===== src/rtl/digit_sequencer.sv =====
// Keylock digit buffer and sequencer feeding the Arduino sender handshake.
// Optional end-of-code marker (digit 7) built when TERMINATOR_EN is defined.
module digit_sequencer #(
    parameter int DEPTH = 8,
    parameter int GAP   = 1200000,
    parameter int CW    = 32
) (
    input  logic                   hwclk,
    input  logic                   rst_n,
    input  logic                   push,
    input  logic [3:0]             push_num,
    input  logic                   start,
    output logic                   full,
    output logic [$clog2(DEPTH):0] count,
    output logic                   busy,
    output logic                   seq_done,
    output logic [3:0]             send_num,
    output logic                   send_enabled,
    input  logic                   send_done
);

    localparam int AW   = $clog2(DEPTH);
    localparam int CNTW = AW + 1;

    localparam logic [2:0] S_IDLE  = 3'd0;
    localparam logic [2:0] S_SEND  = 3'd1;
    localparam logic [2:0] S_GAP   = 3'd2;
`ifdef TERMINATOR_EN
    localparam logic [2:0] S_TSEND = 3'd3;
    localparam logic [2:0] S_TGAP  = 3'd4;
`endif

    logic [3:0]      r_mem [DEPTH];
    logic [AW-1:0]   r_wptr;
    logic [AW-1:0]   r_rptr;
    logic [CNTW-1:0] r_count;
    logic [2:0]      r_state;
    logic [CW-1:0]   r_gap;
    logic            r_busy;
    logic            r_seq_done;
    logic [3:0]      r_send_num;
    logic            r_send_en;

    logic            w_push;
    logic            w_pop;
    logic            w_full;
    logic            w_empty;
    logic            w_gap_end;
    logic [3:0]      w_head;

    assign w_full    = (r_count == CNTW'(DEPTH));
    assign w_empty   = (r_count == '0);
    assign w_push    = push && !w_full;
    assign w_pop     = (r_state == S_SEND) && send_done;
    assign w_gap_end = (r_gap == CW'(GAP - 1));
    assign w_head    = r_mem[r_rptr];

    assign full         = w_full;
    assign count        = r_count;
    assign busy         = r_busy;
    assign seq_done     = r_seq_done;
    assign send_num     = r_send_num;
    assign send_enabled = r_send_en;

    // FIFO storage; contents need no reset, the pointers define validity
    always_ff @(posedge hwclk) begin
        if (w_push) begin
            r_mem[r_wptr] <= push_num;
        end
    end

    // FIFO pointers and occupancy; simultaneous push and pop keep count
    always_ff @(posedge hwclk) begin
        if (!rst_n) begin
            r_wptr  <= '0;
            r_rptr  <= '0;
            r_count <= '0;
        end else begin
            if (w_push) begin
                r_wptr <= r_wptr + AW'(1);
            end
            if (w_pop) begin
                r_rptr <= r_rptr + AW'(1);
            end
            r_count <= r_count + CNTW'(w_push) - CNTW'(w_pop);
        end
    end

    // Sequencer: one digit per enabled/done handshake, GAP low cycles between
    always_ff @(posedge hwclk) begin
        if (!rst_n) begin
            r_state    <= S_IDLE;
            r_gap      <= '0;
            r_busy     <= 1'b0;
            r_seq_done <= 1'b0;
            r_send_num <= 4'd0;
            r_send_en  <= 1'b0;
        end else begin
            r_seq_done <= 1'b0;
            case (r_state)
                S_IDLE: begin
                    if (start && !w_empty) begin
                        r_send_num <= w_head;
                        r_send_en  <= 1'b1;
                        r_busy     <= 1'b1;
                        r_state    <= S_SEND;
                    end
                end
                S_SEND: begin
                    if (send_done) begin
                        r_send_en <= 1'b0;
                        r_gap     <= '0;
                        r_state   <= S_GAP;
                    end
                end
                S_GAP: begin
                    r_gap <= r_gap + CW'(1);
                    if (w_gap_end) begin
                        if (!w_empty) begin
                            r_send_num <= w_head;
                            r_send_en  <= 1'b1;
                            r_state    <= S_SEND;
                        end else begin
`ifdef TERMINATOR_EN
                            r_send_num <= 4'd7;
                            r_send_en  <= 1'b1;
                            r_state    <= S_TSEND;
`else
                            r_busy     <= 1'b0;
                            r_seq_done <= 1'b1;
                            r_state    <= S_IDLE;
`endif
                        end
                    end
                end
`ifdef TERMINATOR_EN
                S_TSEND: begin
                    if (send_done) begin
                        r_send_en <= 1'b0;
                        r_gap     <= '0;
                        r_state   <= S_TGAP;
                    end
                end
                S_TGAP: begin
                    r_gap <= r_gap + CW'(1);
                    if (w_gap_end) begin
                        r_busy     <= 1'b0;
                        r_seq_done <= 1'b1;
                        r_state    <= S_IDLE;
                    end
                end
`endif
                default: begin
                    r_send_en <= 1'b0;
                    r_busy    <= 1'b0;
                    r_state   <= S_IDLE;
                end
            endcase
        end
    end

endmodule


===== config.mk =====
export PLATFORM = asap7
export DESIGN_NAME = digit_sequencer
export DESIGN_NICKNAME = d
export VERILOG_FILES = /design/src/rtl/digit_sequencer.sv
export SDC_FILE = /design/constraint.sdc
export NUM_CORES = 1
export LEC_CHECK = 0
export ABC_AREA = 0
export BUFFER_PORTS_ARGS = -buffer_cell BUFx2_ASAP7_75t_R
export CAP_MARGIN = 25
export CORE_MARGIN = 1.2
export CORE_UTILIZATION = 45
export CORNER = TC
export CTS_BUF_LIST = BUFx8_ASAP7_75t_R
export DETAILED_ROUTE_END_ITERATION = 12
export MAX_ROUTING_LAYER = M5
export PLACE_DENSITY = 0.69
export SYNTH_ARGS = -nofsm -noshare
export SYNTH_HDL_FRONTEND = slang
export SYNTH_SLANG_ARGS = --single-unit
export TNS_END_PERCENT = 10

===== constraint.sdc =====
# times in ps, capacitances in fF
create_clock -name hwclk -period 290 [get_ports hwclk]
set_input_delay 58 -clock hwclk [delete_from_list [all_inputs] [get_ports hwclk]]
set_output_delay 58 -clock hwclk [all_outputs]
set_load 1 [all_outputs]

==> results of run 1 <==
state kept, by name, summed over array words and instances, names as in the netlist, named ones only:
register      flops
r_gap            32
r_rptr            3
busy              1
r_state           2
r_mem            32
send_enabled      1
r_wptr            3
seq_done          1
count             4
send_num          4
power breakdown:
group | internal [mW] | switching (mW) | leakage, nW
Clock | 0.115 | 0.128 | 2.69
Sequential | 0.444 | 0.0397 | 19.0
Combinational | 0.186 | 0.148 | 51.4
cell type report:
| cell class | instances | area (um2) | area share [%] |
|---|---|---|---|
| Clock buffer | 9 | 1.57 | 2.15 |
| Clock inverter | 6 | 0.481 | 0.658 |
| Inverter | 75 | 3.32 | 4.54 |
| Multi-Input combinational cell | 334 | 33.0 | 45.2 |
| Sequential cell | 86 | 25.1 | 34.3 |
| Tap cell | 86 | 2.51 | 3.43 |
| Timing Repair Buffer | 81 | 7.14 | 9.77 |
routing by layer:
metal / GRT usage (%) / part of all wire, %
M6: - / 0
M7: - / 0
M2: 17.2 / 43
M3: 15.2 / 49
M5: 2.09 / 2.2
M4: 2.08 / 6.2
cell usage in the layout (no fill, tap or decap), types with 5 or more instances in the layout:
cell type | Yosys | routed
INVx1_ASAP7_75t_R | 75 | 74
XNOR2x2_ASAP7_75t_R | 5 | 5
OR4x1_ASAP7_75t_R | 17 | 17
BUFx8_ASAP7_75t_R | 0 | 9
OR5x1_ASAP7_75t_R | 7 | 7
BUFx3_ASAP7_75t_R | 2 | 57
AND4x1_ASAP7_75t_R | 12 | 12
AND5x1_ASAP7_75t_R | 6 | 6
OA21x2_ASAP7_75t_R | 41 | 41
OR2x2_ASAP7_75t_R | 10 | 9
DFFHQNx1_ASAP7_75t_R | 86 | 86
AND2x2_ASAP7_75t_R | 15 | 15
AO21x1_ASAP7_75t_R | 35 | 35
AND3x1_ASAP7_75t_R | 41 | 40
NAND2x1_ASAP7_75t_R | 34 | 34
OA211x2_ASAP7_75t_R | 32 | 32
BUFx2_ASAP7_75t_R | 21 | 20
OR3x1_ASAP7_75t_R | 30 | 29
NOR2x1_ASAP7_75t_R | 38 | 35
kinds of logic (layout without fill, tap and decap cells):
group | after synthesis | after routing
xor gates and xnor gates | 6 | 6
buffers and inverters | 99 | 171
DFF | 86 | 86
AOI/OAI and AO/OA | 113 | 113
adders and majority gates | 1 | 1
and+or+nand+nor | 214 | 214
worst max-delay path by stage:
stage	startpoint	to	slack, ps
floorplan	r_gap[1]	r_gap[28]	-37
global placement	r_gap[0]	r_gap[28]	-30
global route	r_gap[0]	r_gap[31]	-41
finish	r_gap[0]	r_gap[31]	-33
CTS	r_gap[0]	r_gap[31]	-32
detailed placement	r_gap[0]	r_gap[28]	-36
stage by stage:
step	hold slack, ps	TNS (ps)	utilization (%)	area, um2
final	37.0	-385	53.5	73.1
after global placement	65.8	-244	51.1	69.9
after floorplan	64.3	-551	-	62.9
after global routing	36.2	-629	53.5	73.1
after CTS	36.2	-313	52.9	72.3
after detailed placement	65.8	-359	51.1	69.9
what timing repair did:
item	CTS	global route
setup buffers	3	4
hold endpoints to repair	0	0
gates resized for setup	2	11
setup endpoints to repair	26	30
pin swaps	8	14
==> impl_summary.log, run 1 <==
INFO  metric outcome = complete, but fails checks
INFO  metric failed_checks = setup timing
INFO  metric clock-sinks = 86
INFO  metric setup.worst_path.start_class = flip-flop
INFO  metric drcViolationCount = 0
INFO  metric syn_nets = 529
INFO  metric synth_comb_area_leader = simple AND/OR/NAND/NOR gates
INFO  metric final.min_clock_period = 323 ps
INFO  metric buffers_inverters_on_critical_path = 0
INFO  metric whs_path_depth = 2
INFO  metric cp_num_cells = 6
INFO  metric worst_clock_skew = 3.77 ps
INFO  metric route.m3.wl = 584 um
INFO  metric power.total = 1.06 mW
INFO  metric m4RoutedLength = 74 um
INFO  metric max_stage_delay = 55 ps
INFO  metric leakage = 73.1 nW
INFO  metric die_width = 14.2 um
INFO  metric global_route.usage.total = 9.80%
INFO  metric synth_top_cell_area_share = 39.9%
INFO  metric tritoncts = done
INFO  metric worst-endpoint-arrival = 374 ps
INFO  metric drt_first_iter_violations = 73
INFO  metric drt-total-wl = 1200 um
INFO  metric number_of_fill_cells_in_the_layout = between 700 and 800
INFO  metric synth_seq_cells = 86
INFO  metric minimum_setup_slack_in_the_final_design = -32.9 ps
INFO  metric syn-mean-instance-area = 0.121 um2
INFO  metric grt_setup_unrepaired = yes
INFO  metric first_global_vias = 4287
INFO  metric fp.dieH = 14.2 um
INFO  metric dp_cells = 655
INFO  metric layout.nets = 597
INFO  metric hold_start = push_num[2]
INFO  metric floorplan.core_area = 137 um2
INFO  metric cts_htree_levels = 3
INFO  metric antenna_violating_nets_post_route = 0
INFO  metric synthesis.instances = a little over 500
INFO  metric final-setup-viol-count = 24
INFO  metric area_fraction_in_compound_gates_after_synthesis = 18.6%
INFO  metric reg2reg_to = r_gap[31]
INFO  metric max_freq = 3.10 GHz
INFO  metric yosys_warnings = 1
INFO  metric number_of_non_filler_instances_in_the_completed_layout = between 600 and 700
INFO  metric gp_congestion = 0.615
INFO  metric yosys-top-cells-count = DFFHQNx1_ASAP7_75t_R, INVx1_ASAP7_75t_R, AND3x1_ASAP7_75t_R, OA21x2_ASAP7_75t_R, NOR2x1_ASAP7_75t_R
INFO  metric crit_family = simple AND/OR/NAND/NOR gates
INFO  metric cp_cell_sequence = OR4x1 -> OR5x1 -> OR5x1 -> OR4x1 -> OA211x2 -> OA21x2
INFO  metric holdPathEnd = r_mem[2][2]
INFO  metric tightest_slew = 110 ps
INFO  metric initial_core_utilization = approximately 46%
INFO  metric final_hold_viol_count = 0
INFO  metric insertion_delay_to_the_later_sink_of_the_worst_skew_pair = 56 ps
INFO  metric drt_pre_antenna_iters = 4
INFO  metric vdd.ir_drop.worst = roughly 0.0056 V
INFO  metric routed_wire_length_per_instance = about 1.8 um
INFO  metric post-place-ws = -35.7 ps
INFO  metric timing.slew.headroom = 65.6%
INFO  metric detailedPlacementHpwl = about 860 um
INFO  metric setup.worst_path.class = reg2reg
INFO  metric worstHoldPathType = in2reg
INFO  metric layout_worst_path_cycle_share = 111%
INFO  metric post_synth_num_cell_types = 26
INFO  metric synth_seq_area_share = 39.9%
INFO  metric route.detailed.vias_per_inst = 6.83
INFO  metric r2r-start = r_gap[0]
INFO  metric dr_total_vias = 4622
INFO  metric cp_slowest_cell = OR5x1_ASAP7_75t_R
INFO  metric syn_to_final_growth = 16.4%
INFO  metric grt_max_degree = 33
INFO  metric floorplan.rows = 43
INFO  metric area_of_the_die = a little over 200 um2
INFO  metric cts_hold_buf = 0
INFO  metric arithmetic_cell_share_of_the_synthesized_area_counting_full_adders_half_adders_and_majority_gates = 0.325%
INFO  metric port-buffer-count = 20
INFO  metric cts-buffers-inserted = 9
INFO  metric yosys.area_share.simple = a little under a third
INFO  metric synth.largest_area_cell = DFFHQNx1_ASAP7_75t_R
INFO  metric antenna_cells = 0
INFO  metric timing.max_cap.violations = 0
INFO  metric report.final.slew_viol_count = 0
INFO  metric first_pass_grt_wire_length = 1950 um
INFO  metric synth_flop_type = DFFHQNx1_ASAP7_75t_R
INFO  metric ff2ff_setup_slack = -33 ps
INFO  metric ctsRootBufferMaster = BUFx8_ASAP7_75t_R
INFO  metric boundaryPins = 21
INFO  metric power_density = 14500 mW/mm2
INFO  metric synthTopCellsByArea = DFFHQNx1_ASAP7_75t_R, OA21x2_ASAP7_75t_R, OA211x2_ASAP7_75t_R, AND3x1_ASAP7_75t_R, NOR2x1_ASAP7_75t_R
INFO  metric post-synth-top-count-cell = DFFHQNx1_ASAP7_75t_R
INFO  metric clockBufferDepth = 2
INFO  metric ff2ff_path_depth = 6
INFO  metric share_of_post_route_cells_with_drive_strength_above_1 = around a third
INFO  metric synth.cell_area = 62.9 um2
INFO  metric synthXorXnorAreaFrac = 1.53%
INFO  metric global_route.overflow_total = 0
INFO  metric clkSlewWorstSetupHoldPaths = 18 ps
INFO  metric worstPathRequired = 341 ps
INFO  metric critical_path_peak_fanout = 4
INFO  metric async_reset_ff_share = 0%
INFO  metric crit_path_end_kind = flip-flop
INFO  metric m2_length = 512 um
Note: power is estimated with default switching activity, not from simulation.
==> run 2, diff against run 1 <==
CTS_CLUSTER_DIAMETER = 30   (was not set)
PLACE_DENSITY = 0.66   (was 0.69)
==> impl_summary.log, run 2 (same netlist as run 1, synthesis figures left out) <==
INFO  metric outcome = complete, but fails checks
INFO  metric failed_checks = setup timing
INFO  metric fin_util = 53.4% (-0.096 points)
INFO  metric drt_first_iter_violations = 119 (+63%)
INFO  metric report.final.slew_viol_count = 0 (unchanged)
INFO  metric power_frac_seq = 44.1% (-1.5 points)
INFO  metric cts_htree_levels = 3 (unchanged)
INFO  metric number_of_non_filler_instances_in_the_completed_layout = 671 (-0.89%)
INFO  metric floorplan.core_area = 137 um2 (unchanged)
INFO  metric postLayoutCellArea = 73.0 um2 (-0.18%)
INFO  metric boundaryPins = 21 (unchanged)
INFO  metric dp_cells = 653 (-0.31%)
INFO  metric max_stage_delay = 55 ps (about the same)
INFO  metric detailed_place.area = 69.6 um2 (-0.42%)
INFO  metric drt-total-wl = 1170 um (-2.4%)
INFO  metric insertion_delay_to_the_later_sink_of_the_worst_skew_pair = 57 ps (about the same)
INFO  metric crit_path_end_kind = flip-flop
INFO  metric grt_setup_unrepaired = yes
INFO  metric critical_path_peak_fanout = 4 (unchanged)
INFO  metric leakage = 70.5 nW (-3.5%)
INFO  metric clockBufferDepth = 2 (unchanged)
INFO  metric cp_cell_sequence = OR4x1 -> OR5x1 -> OR5x1 -> BUFx3 -> OR2x2 -> OA211x2 -> OA21x2
INFO  metric minimum_setup_slack_in_the_final_design = -25.3 ps (+7.59 ps)
INFO  metric tritoncts = done
INFO  metric grt_max_degree = 33 (unchanged)
INFO  metric floorplan.rows = 43 (unchanged)
INFO  metric crit_family = simple AND/OR/NAND/NOR gates
INFO  metric clkSlewWorstSetupHoldPaths = 22 ps (+4 ps)
INFO  metric worstHoldPathType = in2reg
INFO  metric detailedPlacementHpwl = 873 um (+1.1%)
INFO  metric setup.worst_path.class = reg2reg
INFO  metric initial_core_utilization = 46.0% (unchanged)
INFO  metric worst-endpoint-arrival = 367 ps (-8 ps)
INFO  metric global_route.usage.total = 9.53% (-0.26 points)
INFO  metric layout_commonest_cell = DFFHQNx1_ASAP7_75t_R
INFO  metric largest_registers = r_gap x32, r_mem x32
INFO  metric syn_to_final_growth = 16.2%
INFO  metric power_report.internal_total = 0.750 mW (+0.86%)
INFO  metric tightest_slew = 93.6 ps (-16.5 ps)
INFO  metric final-setup-viol-count = 28 (+17%)
INFO  metric first_pass_grt_wire_length = 1910 um (-2.1%)
INFO  metric drcViolationCount = 0 (unchanged)
INFO  metric final_hold_viol_count = 0 (unchanged)
INFO  metric power.share.clock = 25.0% (+2.0 points)
INFO  metric number_of_fill_cells_in_the_layout = 713 (-0.56%)
INFO  metric port-buffer-count = 20 (unchanged)
INFO  metric final.min_clock_period = 315 ps (-7.59 ps)
INFO  metric worst_clock_skew = 5.04 ps (+1.27 ps)
INFO  metric route.detailed.vias_per_inst = 6.84 (+0.13%)
INFO  metric max_freq = 3.17 GHz (+2.4%)
INFO  metric layout_worst_path_cycle_share = 109% (-2.6 points)
INFO  metric crit_top_cell = OR5x1_ASAP7_75t_R
INFO  metric drt_pre_antenna_iters = 4 (unchanged)
INFO  metric vdd.ir_drop.worst = 0.00574 V (+2.6%)
INFO  metric cts_hold_buf = 0 (unchanged)
INFO  metric cts-buffers-inserted = 9 (unchanged)
INFO  metric timing.slew.headroom = 70.7% (+5.2 points)
INFO  metric dr_total_vias = 4587 (-0.76%)
INFO  metric antenna_cells = 0 (unchanged)
INFO  metric switching_power = 0.336 mW (+6.3%)
INFO  metric routed_wire_length_per_instance = 1.74 um (-1.5%)
INFO  metric power_density = 14900 mW/mm2 (+2.7%)
INFO  metric combinationalPowerShare = 30.8% (-0.7 points)
INFO  metric share_of_post_route_cells_with_drive_strength_above_1 = 33.8% (-1.2 points)
INFO  metric layout.nets = 590 (-1.2%)
INFO  metric final_cell_mix = DFFHQNx1_ASAP7_75t_R, INVx1_ASAP7_75t_R, BUFx3_ASAP7_75t_R
INFO  metric buffers_inverters_on_critical_path = 1 (+1)
INFO  metric antenna_violating_nets_post_route = 0 (unchanged)
INFO  metric clock-sinks = 86 (unchanged)
INFO  metric area_of_the_die = 202 um2 (unchanged)
INFO  metric timing.max_cap.violations = 0 (unchanged)
INFO  metric global_route.overflow_total = 0 (unchanged)
INFO  metric gp_congestion = 0.582 (-5.4%)
INFO  metric fp.dieH = 14.2 um (unchanged)
INFO  metric setup.worst_path.start_class = flip-flop
INFO  metric swShare = 30.9% (+1.1 points)
INFO  metric first_global_vias = 4298 (+0.26%)
INFO  metric die_width = 14.2 um (unchanged)
INFO  metric worstPathRequired = 341 ps (about the same)
INFO  metric cp_slowest_cell = DFFHQNx1_ASAP7_75t_R
INFO  metric ctsRootBufferMaster = BUFx8_ASAP7_75t_R
INFO  metric timing.hold.ws = 32.3 ps (-4.64 ps)
-- run 2: changes by cell type in the layout (fill, tap and decap cells not counted), moves of 2 or more --
| cell | delta |
|---|---|
| CKINVDCx5p33_ASAP7_75t_R | +3 |
| NOR2x2_ASAP7_75t_R | -3 |
| NOR2x1_ASAP7_75t_R | +3 |
| BUFx6f_ASAP7_75t_R | -2 |
| BUFx3_ASAP7_75t_R | -4 |
| INVx3_ASAP7_75t_R | -2 |
-- run 2: layer usage --
layer / part of all wire [%] / wire length (um) / global-route usage [%] / vias to the layer above
M7: 0 / 0 / - / -
M6: 0 / 0 / - / 0
M5: 2.2 / 26 / 2.19 / 0
M4: 5.2 / 61 / 1.54 / 24
M3: 48 / 558 / 14.6 / 188
M2: 45 / 523 / 17.2 / 2476
M1: - / - / - / 1899
-- run 2: final timing paths --
| kind | start | end | slack (ps) | cells past startpoint |
|---|---|---|---|---|
| worst min-delay path | push_num[0] | r_mem[4][0] | 32 | 2 |
| worst min register to register | r_rptr[1] | flip-flop | 65 | 2 |
| worst max-delay path | r_gap[1] | r_gap[25] | -25 | 7 |
| worst max register to register | r_gap[1] | r_gap[25] | -25 | 7 |
-- run 2: worst reg2reg max path, delay by kind of cell (launching register included) --
kind / cells / stage delay [ps]
buffers and inverters: 1 / 28
AND/OR/NAND/NOR: 4 / 172
flip-flops: 1 / 55
AO/OA/AOI/OAI: 2 / 56
-- run 2: what timing repair did --
item                                    CTS  global route
endpoints found under the setup margin   29            30
gates resized for setup                   1             2
hold endpoints to repair                  0             0
pin swaps                                 6            10
setup buffers                             2             0
-- run 2: final cells by class --
type	count	area [um2]	area share (%)
multi-input cells	334	32.7	44.8
flip-flops and latches	86	25.1	34.3
repair buffers	74	6.24	8.55
inverters	75	3.28	4.49
well taps	86	2.51	3.43
clock inverters	7	1.60	2.20
clock buffers	9	1.57	2.16
-- run 2: power groups by stage --
stage                     clock (mW)  sequential [mW]  combinational [mW]
after floorplan                    0            0.494               0.247
after global placement             0            0.494               0.331
after detailed placement           0            0.494               0.333
after CTS                      0.276            0.480               0.335
after global routing           0.287            0.483               0.352
final                          0.272            0.479               0.335
-- run 2: stage by stage --
stage | setup slack [ps] | setup TNS (ps) | power (mW)
after floorplan | -37.4 | -551 | 0.740
after global placement | -24.9 | -338 | 0.824
after detailed placement | -31.5 | -433 | 0.827
after CTS | -30.6 | -481 | 1.09
after global routing | -32.4 | -561 | 1.12
final | -25.3 | -331 | 1.09
